**src/rtl/spi_aes_regfile.sv**
```systemverilog
// -----------------------------------------------------------------------------
// spi_aes_regfile
//
// Register file between the SPI register-access front end and the AES-128
// core. Turns decoded SPI write/read strobes into key/input-block storage,
// AES start control and result capture, and returns read data plus the
// per-frame status byte to the front end.
//
// Ports
//   clk, rst        : clock; synchronous active-high reset
//   ena             : global enable; when low all state holds, no pulses
//   reg_addr        : register address (stable for the whole frame)
//   reg_addr_v      : read-address strobe (front end samples reg_data_i)
//   reg_rw          : 1 = write, 0 = read
//   txn_width       : write width, 00 byte / 01 halfword / 1x word
//   reg_data_o      : write data from the front end
//   reg_data_o_dv   : write strobe
//   reg_data_i      : read data to the front end (combinational)
//   status          : {run, done, err, key_valid, 4'b0}
//   aes_key         : 128-bit key, word 0 in bits [127:96]
//   aes_block       : 128-bit input block, same word order
//   aes_start       : one-cycle start pulse to the AES core
//   aes_busy        : AES core busy
//   aes_done        : one-cycle completion pulse from the AES core
//   aes_result      : AES result, valid with aes_done
//
// Address map: 0-3 KEY, 4-7 DIN, 8 CTRL (wo), 9 STATUS, 12-15 DOUT (ro).
// The 128-bit AES buses are built from four 32-bit words, so REG_W is 32.
// -----------------------------------------------------------------------------
module spi_aes_regfile #(
   parameter int ADDR_W = 4,
   parameter int REG_W  = 32
) (
   input  logic              clk,
   input  logic              rst,
   input  logic              ena,
   input  logic [ADDR_W-1:0] reg_addr,
   input  logic              reg_addr_v,
   input  logic              reg_rw,
   input  logic [1:0]        txn_width,
   input  logic [REG_W-1:0]  reg_data_o,
   input  logic              reg_data_o_dv,
   output logic [REG_W-1:0]  reg_data_i,
   output logic [7:0]        status,
   output logic [127:0]      aes_key,
   output logic [127:0]      aes_block,
   output logic              aes_start,
   input  logic              aes_busy,
   input  logic              aes_done,
   input  logic [127:0]      aes_result
);

   typedef enum logic {ST_IDLE, ST_RUN} state_t;

   state_t           state_q, state_d;
   logic [REG_W-1:0] key_q  [4];
   logic [REG_W-1:0] din_q  [4];
   logic [REG_W-1:0] dout_q [4];
   logic             done_q, err_q;
   logic [3:0]       key_full_q;   // word-width write seen per key word

   // Address decode: upper bits select a group of four words.
   logic [ADDR_W-3:0] grp;
   logic [1:0]        idx;
   logic key_hit, din_hit, dout_hit, ctrl_hit, stat_hit;

   assign grp      = reg_addr[ADDR_W-1:2];
   assign idx      = reg_addr[1:0];
   assign key_hit  = (grp == '0);
   assign din_hit  = (grp == (ADDR_W-2)'(1));
   assign dout_hit = (grp == (ADDR_W-2)'(3));
   assign ctrl_hit = (reg_addr == ADDR_W'(8));
   assign stat_hit = (reg_addr == ADDR_W'(9));

   // Strobe qualification. Every event is gated by ena here, so the
   // sequential block below needs no separate enable.
   logic wr_en, locked, start_req, clr_req, start_fire;
   logic data_wr, err_set, stat_rd, done_set;

   assign wr_en      = ena & reg_data_o_dv & reg_rw;
   // A run in progress, or a core still busy, locks KEY/DIN/START.
   assign locked     = (state_q == ST_RUN) | aes_busy;
   assign start_req  = wr_en & ctrl_hit & reg_data_o[0];
   assign clr_req    = wr_en & ctrl_hit & reg_data_o[1];
   assign start_fire = start_req & ~locked;
   assign data_wr    = wr_en & (key_hit | din_hit);
   assign err_set    = (data_wr | start_req) & locked;
   assign stat_rd    = ena & reg_addr_v & ~reg_rw & stat_hit;
   assign done_set   = ena & aes_done;

   // Partial-width write: only the low byte/halfword of the target changes.
   function automatic logic [REG_W-1:0] merge(input logic [REG_W-1:0] old_v,
                                              input logic [REG_W-1:0] new_v,
                                              input logic [1:0]       width);
      logic [REG_W-1:0] r;
      r = old_v;
      case (width)
         2'b00:   r[7:0]  = new_v[7:0];
         2'b01:   r[15:0] = new_v[15:0];
         default: r       = new_v;
      endcase
      return r;
   endfunction

   // Start FSM next state.
   always_comb begin
      // NOTE: every always_comb output gets a default first so no path can
      // leave it unassigned and infer a latch.
      state_d = state_q;
      case (state_q)
         ST_IDLE: if (start_fire)          state_d = ST_RUN;
         ST_RUN:  if (ena && aes_done)     state_d = ST_IDLE;
      endcase
   end

   always_ff @(posedge clk) begin
      if (rst) begin
         // NOTE: the word arrays are reset explicitly; they are a handful of
         // flops, not a RAM, and must read back 0 after reset.
         for (int i = 0; i < 4; i++) begin
            key_q[i]  <= '0;
            din_q[i]  <= '0;
            dout_q[i] <= '0;
         end
         state_q    <= ST_IDLE;
         done_q     <= 1'b0;
         err_q      <= 1'b0;
         key_full_q <= '0;
         aes_start  <= 1'b0;
      end else begin
         // NOTE: non-blocking assignments throughout so every register sees
         // the pre-edge values of the others, independent of statement order.
         state_q   <= state_d;
         aes_start <= start_fire;
         if (data_wr && !locked) begin
            if (key_hit) begin
               key_q[idx]      <= merge(key_q[idx], reg_data_o, txn_width);
               key_full_q[idx] <= key_full_q[idx] | txn_width[1];
            end else begin
               din_q[idx]      <= merge(din_q[idx], reg_data_o, txn_width);
            end
         end
         // aes_done is honoured in either state so no result is lost.
         if (done_set) begin
            for (int i = 0; i < 4; i++)
               dout_q[i] <= REG_W'(aes_result[127-32*i -: 32]);
         end
         // Setting wins over clearing on the same cycle.
         done_q <= done_set | (done_q & ~(clr_req | stat_rd));
         err_q  <= err_set  | (err_q  & ~clr_req);
      end
   end

   assign status = {state_q == ST_RUN, done_q, err_q, &key_full_q, 4'b0000};

   always_comb begin
      aes_key   = '0;
      aes_block = '0;
      for (int i = 0; i < 4; i++) begin
         aes_key[127-32*i -: 32]   = key_q[i][31:0];
         aes_block[127-32*i -: 32] = din_q[i][31:0];
      end
   end

   always_comb begin
      reg_data_i = '0;
      if (key_hit)       reg_data_i = key_q[idx];
      else if (din_hit)  reg_data_i = din_q[idx];
      else if (dout_hit) reg_data_i = dout_q[idx];
      else if (stat_hit) reg_data_i = REG_W'(status);
   end

endmodule

```
**config.mk**
```make
export PLATFORM = asap7
export DESIGN_NAME = spi_aes_regfile
export DESIGN_NICKNAME = d
export VERILOG_FILES = /design/src/rtl/spi_aes_regfile.sv
export SDC_FILE = /design/constraint.sdc
export NUM_CORES = 1
export LEC_CHECK = 0
export BUFFER_PORTS_ARGS = -buffer_cell BUFx3_ASAP7_75t_R
export CAP_MARGIN = 20
export CORE_AREA = 0.8 0.8 31.9 32.1
export CORNER = TC
export CTS_BUF_LIST = BUFx4_ASAP7_75t_R BUFx8_ASAP7_75t_R
export CTS_CLUSTER_DIAMETER = 5
export DETAILED_ROUTE_END_ITERATION = 12
export DIE_AREA = 0 0 32.7 32.9
export GPL_TIMING_DRIVEN = 0
export PLACE_DENSITY = 0.59
export SLEW_MARGIN = 20
export SYNTH_ARGS = -nofsm -noshare
export SYNTH_HDL_FRONTEND = slang
export SYNTH_SLANG_ARGS = --single-unit
```
**constraint.sdc**
```tcl
# times in ps, capacitances in fF
create_clock -name clk -period 397 [get_ports clk]
set_input_delay 19.85 -clock clk [delete_from_list [all_inputs] [get_ports clk]]
set_output_delay 19.85 -clock clk [all_outputs]
set_load 2 [all_outputs]
```
---- Yosys cells after proc, flatten, opt, wreduce, memory -nomap -nowiden ----
Memory sizes are Yosys's and may differ from the RTL's.
Cells that the tools add are included.
storage, ports and cells
  input port bits ......................... 174
  bits in writable memories ............... 384
  logic and storage cells ................. 113
  flip-flop bits (word level) ............. 8
  memories ................................ 3
memories
  memory  words  width  rd ports  clocked after memory_dff  write ports  line  text
  din_q   4      32     5         0                         4            57    logic [REG_W-1:0] din_q [4];
  dout_q  4      32     1         0                         4            58    logic [REG_W-1:0] dout_q [4];
  key_q   4      32     5         0                         4            56    logic [REG_W-1:0] key_q [4];
operators by class
  magnitude comparators ................... 2
  reduce and logical (&&, ||, !) cells .... 11
  multiplexer cells ....................... 57
  equal/unequal tests ..................... 5
  bitwise gates (word level) .............. 30
operator list
  operator            number
  $mux 32             9
  $mux 16             8
  $mux 8              15
  $reduce_or 32->1    2
  $mux 1              19
  $and 1x1->1         14
  $or 1x1->1          11
  $eq 4x4->1 const B  2
  $not 1->1           5
  $bwmux 4            1
  $eq 2x1->1 const B  2
  $logic_not 2->1     2
  $mux 2              2
  $reduce_and 4->1    1
  $logic_and 1x1->1   3
  $lt 2x3->1 const B  1
  $bmux 1 s2          1
  $demux 1 s2         1
  $eq 2x2->1 const B  1
  $ge 2x1->1 const B  1
  $pmux 1 s2          1
  $reduce_and 2->1    1
  $reduce_or 2->1     1
  $logic_not 1->1     1

---- Depth between registers and ports, before layout ----
Gate-level depths: netlist (run 1).
  word-level depth ........................ 9
  depth in mapped cells ................... 8
  mapped depth without buffers ............ 4

---- Least setup slack after synthesis (run 1) ----
Ideal clock, no wire load.
  kind .................................... flip-flop to flip-flop
  start point ............................. register state_q
  end point ............................... memory din_q[3][11]
  stages on the path, launching flop included .. 7
  setup time .............................. 20.9 ps
  data arrival time ....................... 231.1 ps
  clock period less this slack ............ 252.0 ps
  path slack .............................. 145.0 ps
  path buffers ............................ 2
  path through ............................ DFFHQNx1 > INVx2 > OR3x1 > OR4x1 > BUFx2 > BUFx2 > OAI22x1
RTL lines
  item                    line  text
  from (decl)             55    state_t state_q, state_d;
  from (signal assigned)  133   state_q <= state_d;
  to (decl)               57

---- Worst setup path after layout (run 1) ----
  start point ............................. input reg_addr[0]
  end point ............................... output reg_data_i[27]
between the ends
  word-level cells in the longest chain between the ends .. 4
  elaborated cells between the ends (all ways) .. 6
  those cells by class .................... mux: 3; memory: 3
RTL lines
  item          line  text
  from (decl)   37    input logic [ADDR_W-1:0] reg_addr,
  $mem_v2 4x32  n/a
  $mux 32       169   else if (dout_hit) reg_data_i = dout_q[idx];
  $mux 32       168   else if (din_hit) reg_data_i = din_q[idx];
  $mux 32 (*)   167   if (key_hit) reg_data_i = key_q[idx];
  to (decl)     43    output logic [REG_W-1:0] reg_data_i,
Mark *: on every way between the ends. The rest lies on a longest branch, timed or not.

==> impl_metrics.tcl, run 1 <==
set metrics [dict create \
    wl_m3_mm 5.79 \
    clk_pin_slew_ps 13 \
    drive_above_1_share 0.525 \
    crit_family "buffers and inverters" \
    synthDistinctLibCells 36 \
    crit_path_cell_trace "BUFx3 -> BUFx4f -> BUFx4f -> BUFx2 -> NOR2x1 -> AO21x1 -> AO21x1 -> AO221x1 -> BUFx3" \
    crit_fanout 10 \
    hpwlAfterDp_mm 9.27 \
    cp_slowest_cell "BUFx2" \
    cts_hold_buf 588 \
    setup_tns_ps 0 \
    wl_m2_mm 4.38 \
    ys_seq_elements 392 \
    p_leak_nw 390 \
    cts_buffer_depth 3 \
    fmax_ghz 3.19 \
    ir_drop_v 0.00319 \
    gp_congestion 0.616 \
    wl_m4_mm 1.50 \
    drv_slew 0 \
    grt_usage 0.133 \
    max_stage_delay_ps 52 \
    post-route-min-period_ps 313 \
    power_density_nw_per_um2 7520 \
    fillers 4614 \
    synth_fa_ha_area_frac 0 \
    post_drt_wl_per_cell_um 3.43 \
    ant_nets 0 \
    coreArea_um2 964 \
    cts.sinks 392 \
    post-place-ws_ps 83.9 \
    worst_slew_pin_slew_ps 120 \
    syn-instance-count 2129 \
    viasPerCell 7.82 \
    final_nets 3426 \
    synth_top_area_frac 0.398 \
    maxCapViolCount 0 \
    clock_latency_ps 92 \
    crit_arrival_ps 293 \
    comb_power_share 0.163 \
    p_switching_mw 0.801 \
    power.internal_mw 2.18 \
    die-area_um2 1080 \
    worstSetupPathType "primary input to output port" \
    grt_pass1_vias 25500 \
    yosysTopAreaCell "DFFHQNx1" \
    place.port_buffers 461 \
    reg2reg_slack_ps 102 \
    io_pins 471 \
    highest_layer "M7" \
    grt_pass1_wl_mm 16.8 \
    finClkSkew_ps 6.81 \
    timing.final.crit_share 0.789 \
    syn_to_final_growth_pct 38.1 \
    cts-root-buf "BUFx8" \
    first_pass_iters 4 \
    fp-row-count 115 \
    n_antenna_cell 0 \
    drt_iter0_markers 514 \
    cts_resized 0 \
    maxSlewHeadroom 0.625 \
    rsz0062_at_grt "no" \
    initial_core_util 0.298 \
    p_clk_frac 0.430 \
    htreeDepth 3 \
    outcome "complete, no violations" \
    die_y_um 32.9 \
    synth_xor_area_frac 0 \
    die_w_um 32.7 \
    synth-compound-area-share 0.386 \
    ys_seq_area_frac 0.398 \
    hold_viol_final 0 \
    startpoint_type "primary input" \
    grt_max_degree 11 \
    hp-class "primary input to flip-flop" \
    fin_ws_ps 83.7 \
    syn_area_um2 287 \
    crit_buf_inv 5 \
    cts_made_buffers 69 \
    drc 0 \
    seq_power_share 0.407 \
    synthTopCellsByArea "DFFHQNx1 (40%), OAI22x1 (13%), OA211x2 (7.0%), INVx1 (6.2%), AO22x1 (5.8%)" \
    ys_warn_count 1 \
    synth-simple-area-share 0.0874 \
    cts_tree "done" \
    worstPathRequired_ps 377 \
    grt_overflow 0 \
    vias 28100 \
    setup_violations 0 \
    synth.avg_cell_area_um2 0.135 \
    synth_comb_area_leader "compound AO/OA/AOI/OAI gates" \
    cp-end-kind "output port" \
    wl_mm 12.3 \
    p_sw_frac 0.269 \
    cts_setup_buffers 0 \
]
==> cells in the final DEF, fill, tap and decap left out, drive strengths merged, types with 6 or more instances in the layout <==
cell | netlist | routed
NOR2 | 19 | 19
OR3 | 28 | 28
OA21 | 114 | 114
OR4 | 7 | 7
INV | 408 | 438
AO221 | 8 | 8
AOI221 | 27 | 27
BUF | 203 | 1339
AO22 | 128 | 128
DFFHQN | 392 | 392
NAND2 | 161 | 161
OA221 | 16 | 16
OA211 | 173 | 173
AOI211 | 38 | 38
AND2 | 45 | 45
OR2 | 6 | 6
AO21 | 73 | 73
OAI22 | 258 | 258
==> worst reg2reg max path, stage delays in order, from the launching register on <==
cell,delay (ps)
DFFHQNx1,71
INVx2,23
OR3x1,35
OR4x1,38
BUFx2,31
BUFx2,47
OAI22x1,29
==> Yosys cell counts, drive strengths merged <==
cell,n
OA21,114
AOI221,27
OA33,4
AO21,73
TIELO,1
AOI21,3
OR3,28
AND4,3
OA221,16
AOI211,38
NOR2,19
OR5,4
NAND2,161
OA211,173
DFFHQN,392
AND5,2
BUF,203
AND3,5
NAND3,1
OR2,6
INV,408
OAI21,1
AO22,128
AND2,45
AO32,1
AO221,8
OAI22,258
OR4,7
==> final timing paths <==
check            startpoint              to  depth (start not counted)
max             reg_addr[0]  reg_data_i[27]                          9
min          reg_data_o[19]    din_q[2][19]                          5
max reg2reg         state_q    key_q[3][23]                          6
min reg2reg    key_q[2][25]    key_q[2][25]                          1
==> state kept, by name, indices dropped and copies added (netlist names) <==
register    cells
aes_start       1
key_full_q      4
key_q         128
din_q         128
done_q          1
err_q           1
state_q         1
dout_q        128
==> metrics by stage <==
step	cell area [um2]	instances	power, mW	hold WS (ps)	utilization
finish	397	3588	2.98	7.20	0.412
global route	397	3588	3.04	2.60	0.412
CTS	397	3588	2.97	0.721	0.412
detailed placement	336	2881	1.63	42.4	0.349
global placement	336	2881	1.63	42.3	0.349
floorplan	288	2132	1.50	26.9	-
==> final cells by class <==
cell class | count | area (um2) | area share
Buffer | 203 | 19.2 | 0.0483
Clock buffer | 87 | 14.9 | 0.0374
Clock inverter | 32 | 2.93 | 0.00738
Inverter | 408 | 17.9 | 0.0451
Multi-Input combinational cell | 1125 | 136 | 0.343
Sequential cell | 392 | 114 | 0.288
Tap cell | 288 | 8.40 | 0.0212
Tie cell | 4 | 0.175 | 0.000441
Timing Repair Buffer | 1049 | 83.2 | 0.210
==> cell families (layout without fill, tap and decap cells) <==
kind of cell / after synthesis / count (layout)
AO/OA/AOI/OAI: 844 / 844
buffers and inverters: 611 / 1779
flip-flops: 392 / 392
other: 1 / 4
AND/OR/NAND/NOR: 281 / 281
==> routing by layer <==
metal | up-vias | GRT usage
M7 | - | 0.00186
M6 | 4 | 0
M5 | 12 | 0.0429
M4 | 519 | 0.0505
M3 | 2506 | 0.269
M2 | 15300 | 0.284
M1 | 9692 | -
==> power by group through the flow <==
stage / clock network, mW / logic [mW] / registers [mW]
2_1_floorplan: 0 / 0.257 / 1.25
3_3_place_gp: 0 / 0.377 / 1.25
3_5_place_dp: 0 / 0.380 / 1.25
4_1_cts: 1.28 / 0.476 / 1.22
5_1_grt: 1.33 / 0.499 / 1.22
6_report: 1.28 / 0.485 / 1.22
(Power assumes the default switching activity.)
==> run 2, diff against run 1 <==
--- a/config.mk
+++ b/config.mk
@@ -14,7 +14,7 @@
 export DETAILED_ROUTE_END_ITERATION = 12
 export DIE_AREA = 0 0 32.7 32.9
 export GPL_TIMING_DRIVEN = 0
-export PLACE_DENSITY = 0.59
+export PLACE_DENSITY = 0.61
 export SLEW_MARGIN = 20
 export SYNTH_ARGS = -nofsm -noshare
 export SYNTH_HDL_FRONTEND = slang
==> constraint.sdc (replaced) <==
# times in ps, capacitances in fF
create_clock -name clk -period 260 [get_ports clk]
set_input_delay 13 -clock clk [delete_from_list [all_inputs] [get_ports clk]]
set_output_delay 13 -clock clk [all_outputs]
set_load 2 [all_outputs]
==> impl_metrics.tcl, run 2 (synthesized netlist as in run 1, its figures left out) <==
set metrics [dict create \
    final_nets 3586 \
    r2r_start "state_q" \
    maxSlewHeadroom 0.591 \
    cts-root-buf "BUFx8" \
    top_regs "din_q x128, dout_q x128, key_q x128" \
    cts.sinks 392 \
    grt_max_degree 12 \
    hold_viol_final 0 \
    finClkSkew_ps 8.02 \
    first_pass_iters 4 \
    outcome "finished, violations left" \
    cts_made_buffers 67 \
    layoutNonFillerInstCount 3754 \
    viasPerCell 7.55 \
    n_antenna_cell 0 \
    rsz0062_at_grt "yes" \
    wl_m4_mm 1.65 \
    fmax_ghz 3.28 \
    max_stage_delay_ps 57 \
    fin_ws_ps -45.2 \
    drt_iter0_markers 528 \
    ir_drop_v 0.00418 \
    timing.final.crit_share 1.17 \
    gp_congestion 0.603 \
    hold_end "din_q[0][26]" \
    violations "setup timing" \
    worstSetupPathType "flip-flop to output port" \
    grt_overflow 0 \
    drv_slew 0 \
    crit_arrival_ps 292 \
    p_leak_nw 449 \
    io_pins 471 \
    highest_layer "M7" \
    post-route-min-period_ps 305 \
    clock_latency_ps 93 \
    place.port_buffers 461 \
    grt_pass1_vias 24600 \
    reg2reg_slack_ps -24 \
    cp_slowest_cell "DFFHQNx1" \
    startpoint_type "flip-flop" \
    initial_core_util 0.298 \
    final_util 0.436 \
    cts_buffer_depth 3 \
    worst_slew_pin_slew_ps 131 \
    hp-class "primary input to flip-flop" \
    die_w_um 32.7 \
    setup_violations 229 \
    vias 28400 \
    total_power_mw 4.58 \
    whs_path_depth 5 \
    wl_mm 12.7 \
    post_drt_wl_per_cell_um 3.37 \
    maxCapViolCount 0 \
    crit_fanout 2 \
    drive_above_1_share 0.551 \
    grt_pass1_wl_mm 16.9 \
    fp-row-count 115 \
    die-area_um2 1080 \
    htreeDepth 3 \
    r2r_end "din_q[2][30]" \
    cts_tree "done" \
    crit_path_cell_trace "NAND2x1 -> OA211x2 -> AO21x2 -> AO221x1 -> BUFx3" \
    grt_usage 0.135 \
    power_density_nw_per_um2 10900 \
    drc 0 \
    layout_common_cells "BUFx2 (729), BUFx3 (580), INVx1 (400)" \
    fillers 4799 \
    post-place-ws_ps -37.3 \
    final_common_cell "BUFx2" \
    cp-end-kind "output port" \
    clk_pin_slew_ps 15 \
    wl_m3_mm 5.83 \
    worstPathRequired_ps 247 \
    hp-start "reg_data_o[26]" \
    die_y_um 32.9 \
    syn_to_final_growth_pct 46.1 \
    coreArea_um2 964 \
    ant_nets 0 \
    wl_m2_mm 4.50 \
    reg2regPathDepth 7 \
    hpwlAfterDp_mm 9.05 \
    placed_cells 2881 \
]
## run 2: cell types whose count changed in the layout (fill, tap and decap cells not counted), sizes merged
cell and delta:
BUF +161, INV +5
## run 2: timing repair
item	in CTS	in global routing
cloned	13	8
pin swaps	75	58
resized for setup	104	79
hold endpoints to repair	392	0
setup buffers	87	34
setup endpoints to repair	269	288
hold buffers	610	0
## run 2: power by group
| group | total, mW | switching, mW | internal [mW] |
|---|---|---|---|
| combinational | 0.770 | 0.397 | 0.372 |
| sequential | 1.85 | 0.0182 | 1.84 |
| clock | 1.96 | 0.842 | 1.12 |
| total | 4.58 | 1.26 | 3.32 |
## run 2: metal layers
layer	up-vias	GRT usage
M1	10000	-
M3	2384	0.268
M7	-	0
M4	472	0.0532
M5	12	0.0473
M2	15500	0.295
M6	4	0
## run 2: worst max-delay path by stage
| stage | startpoint | to | slack, ps | depth (start not counted) |
|---|---|---|---|---|
| final | dout_q[1][25] | reg_data_i[25] | -45 | 5 |
| after global routing | dout_q[1][27] | reg_data_i[27] | -56 | 5 |
| after CTS | dout_q[1][19] | reg_data_i[19] | -51 | 5 |
| after detailed placement | reg_addr[0] | reg_data_i[25] | -37 | 9 |
| after global placement | reg_addr[0] | reg_data_i[25] | -37 | 9 |
| after floorplan | state_q | din_q[3][11] | 8 | 6 |
## run 2: layout make-up
type | instances | area [um2] | area share
tie | 4 | 0.175 | 0.000417
sequential | 392 | 114 | 0.272
multi-input combinational | 1125 | 136 | 0.324
clock buffer | 86 | 14.3 | 0.0341
buffer | 201 | 23.3 | 0.0556
tap | 288 | 8.40 | 0.0200
timing repair buffer | 1213 | 102 | 0.243
inverter | 408 | 18.0 | 0.0428
clock inverter | 37 | 3.50 | 0.00833
## run 2: metrics by stage
step | cell area (um2) | hold slack (ps) | setup TNS (ps)
CTS | 412 | 0.223 | -3519
detailed placement | 336 | 35.5 | -2396
finish | 420 | 5.98 | -3497
floorplan | 288 | 20.1 | 0
global route | 420 | 1.53 | -4891
global placement | 336 | 35.3 | -2609
## run 2: critical path, delay by kind of cell, from the launching register on
kind	cells	cell delay [ps]
DFF	1	57
and+or+nand+nor	1	10
buffers and inverters	1	24
AOI/OAI and AO/OA	3	108
==> run 3, diff against run 2 <==
--- a/config.mk
+++ b/config.mk
@@ -13,7 +13,7 @@
 export CTS_CLUSTER_DIAMETER = 5
 export DETAILED_ROUTE_END_ITERATION = 12
 export DIE_AREA = 0 0 32.7 32.9
-export GPL_TIMING_DRIVEN = 0
+export MAX_ROUTING_LAYER = M5
 export PLACE_DENSITY = 0.61
 export SLEW_MARGIN = 20
 export SYNTH_ARGS = -nofsm -noshare
==> impl_metrics.tcl, run 3 (synthesized netlist as in run 1, its figures left out) <==
set metrics [dict create \
    cts-root-buf "BUFx8" \
    place.port_buffers 466 \
    outcome "finished, violations left" \
    vias 27800 \
    wl_m3_mm 5.51 \
    cp-end-kind "output port" \
    grt_max_degree 48 \
    p_leak_nw 428 \
    worstPathRequired_ps 247 \
    post_drt_wl_per_cell_um 3.02 \
    fillers 4492 \
    coreArea_um2 964 \
    post-route-min-period_ps 311 \
    initial_core_util 0.298 \
    startpoint_type "flip-flop" \
    layoutNonFillerInstCount 3759 \
    placed_cells 2814 \
    worstSetupPathType "flip-flop to output port" \
    post-place-ws_ps -0.369 \
    die_y_um 32.9 \
    fp-row-count 115 \
    fmax_ghz 3.21 \
    final_nets 3596 \
    grt_pass1_vias 25300 \
    maxCapViolCount 0 \
    setup_tns_ps -1500 \
    die_w_um 32.7 \
    cts.sinks 392 \
    hold_viol_final 0 \
    hpwlAfterDp_mm 7.77 \
    fin_ws_ps -51.2 \
    top_regs "din_q x128, dout_q x128, key_q x128" \
    wl_mm 11.3 \
    final_util 0.432 \
    crit_fanout 2 \
    finClkSkew_ps 8.47 \
    drc 0 \
    first_pass_iters 4 \
    n_antenna_cell 0 \
    crit_arrival_ps 298 \
    drv_slew 0 \
    cts_made_buffers 71 \
    grt_pass1_wl_mm 15.5 \
    io_pins 471 \
    grt_usage 0.155 \
    multi_input_area_um2 136 \
    hp-class "primary input to flip-flop" \
    setup_violations 66 \
    ir_drop_v 0.00371 \
    drt_iter0_markers 546 \
    viasPerCell 7.39 \
    syn_to_final_growth_pct 44.9 \
    worst_slew_pin_slew_ps 115 \
    cts_buffer_depth 3 \
    maxSlewHeadroom 0.639 \
    clock_latency_ps 94 \
    final_common_cell "BUFx2" \
    timing.final.crit_share 1.20 \
    ant_nets 0 \
    rsz0062_at_grt "yes" \
    violations "setup timing" \
    wl_m2_mm 3.98 \
    die-area_um2 1080 \
    clk_pin_slew_ps 14 \
    layout_common_cells "BUFx2 (677), BUFx3 (661), DFFHQNx1 (392)" \
    regArea_um2 114 \
    htreeDepth 3 \
    power_density_nw_per_um2 11000 \
    wl_m4_mm 1.23 \
    gp_congestion 0.663 \
    grt_overflow 0 \
    cts_tree "done" \
    drive_above_1_share 0.560 \
]
==> run 3: changes by cell type in the layout (fill, tap and decap cells not counted), sizes merged <==
cell	change
INV	-2
BUF	+3
CKINVDC	+4
==> run 3: what timing repair did <==
item | in CTS | in global routing
endpoints found under the hold margin | 392 | 72
setup endpoints to repair | 53 | 104
pin swaps | 67 | 39
cloned | 0 | 4
resized for setup | 27 | 37
setup buffers | 83 | 61
hold buffers | 605 | 72
==> run 3: layout make-up <==
cell class,count,area share
clock inverters,39,0.0117
flip-flops and latches,392,0.274
clock buffers,83,0.0338
inverters,408,0.0438
multi-input cells,1125,0.327
tie cells,4,0.000420
repair buffers,1420,0.288
well taps,288,0.0202
==> run 3: report_power, final <==
part | internal (mW) | total [mW] | leakage [nW] | switching (mW)
combinational | 0.382 | 0.758 | 319 | 0.376
clock | 1.12 | 1.98 | 23.4 | 0.862
sequential | 1.84 | 1.85 | 86.3 | 0.0177
total | 3.33 | 4.59 | 428 | 1.26
==> run 3: worst max-delay path, stage by stage (launching register included) <==
cell and delay (ps):
DFFHQNx1 61, NAND2x1 11, OA211x2 35, OA21x2 29, OR3x1 38, BUFx3 26
==> run 3: worst paths after layout <==
kind,from,to,slack (ps),cells past startpoint
min reg2reg,din_q[2][18],din_q[2][18],53,1
min,aes_result[66],dout_q[1][2],6,6
max reg2reg,state_q,din_q[2][8],-18,7
max,dout_q[3][31],reg_data_i[31],-51,5
==> run 3: per-stage QoR <==
stage,hold slack [ps],cell area [um2],power (mW)
detailed placement,35.5,333,2.47
finish,6.46,417,4.59
global route,0.187,417,4.69
CTS,-16.9,404,4.56
floorplan,20.1,288,2.30
global placement,35.4,333,2.47
==> run 3: metal layers <==
layer  GRT usage  vias up  share of wire
M5        0.0421        0          0.054
M7             -        -              0
M4        0.0346      474           0.11
M2         0.256    15100           0.35
M6             -        0              0
M1             -    10000              -
M3         0.246     2226           0.49
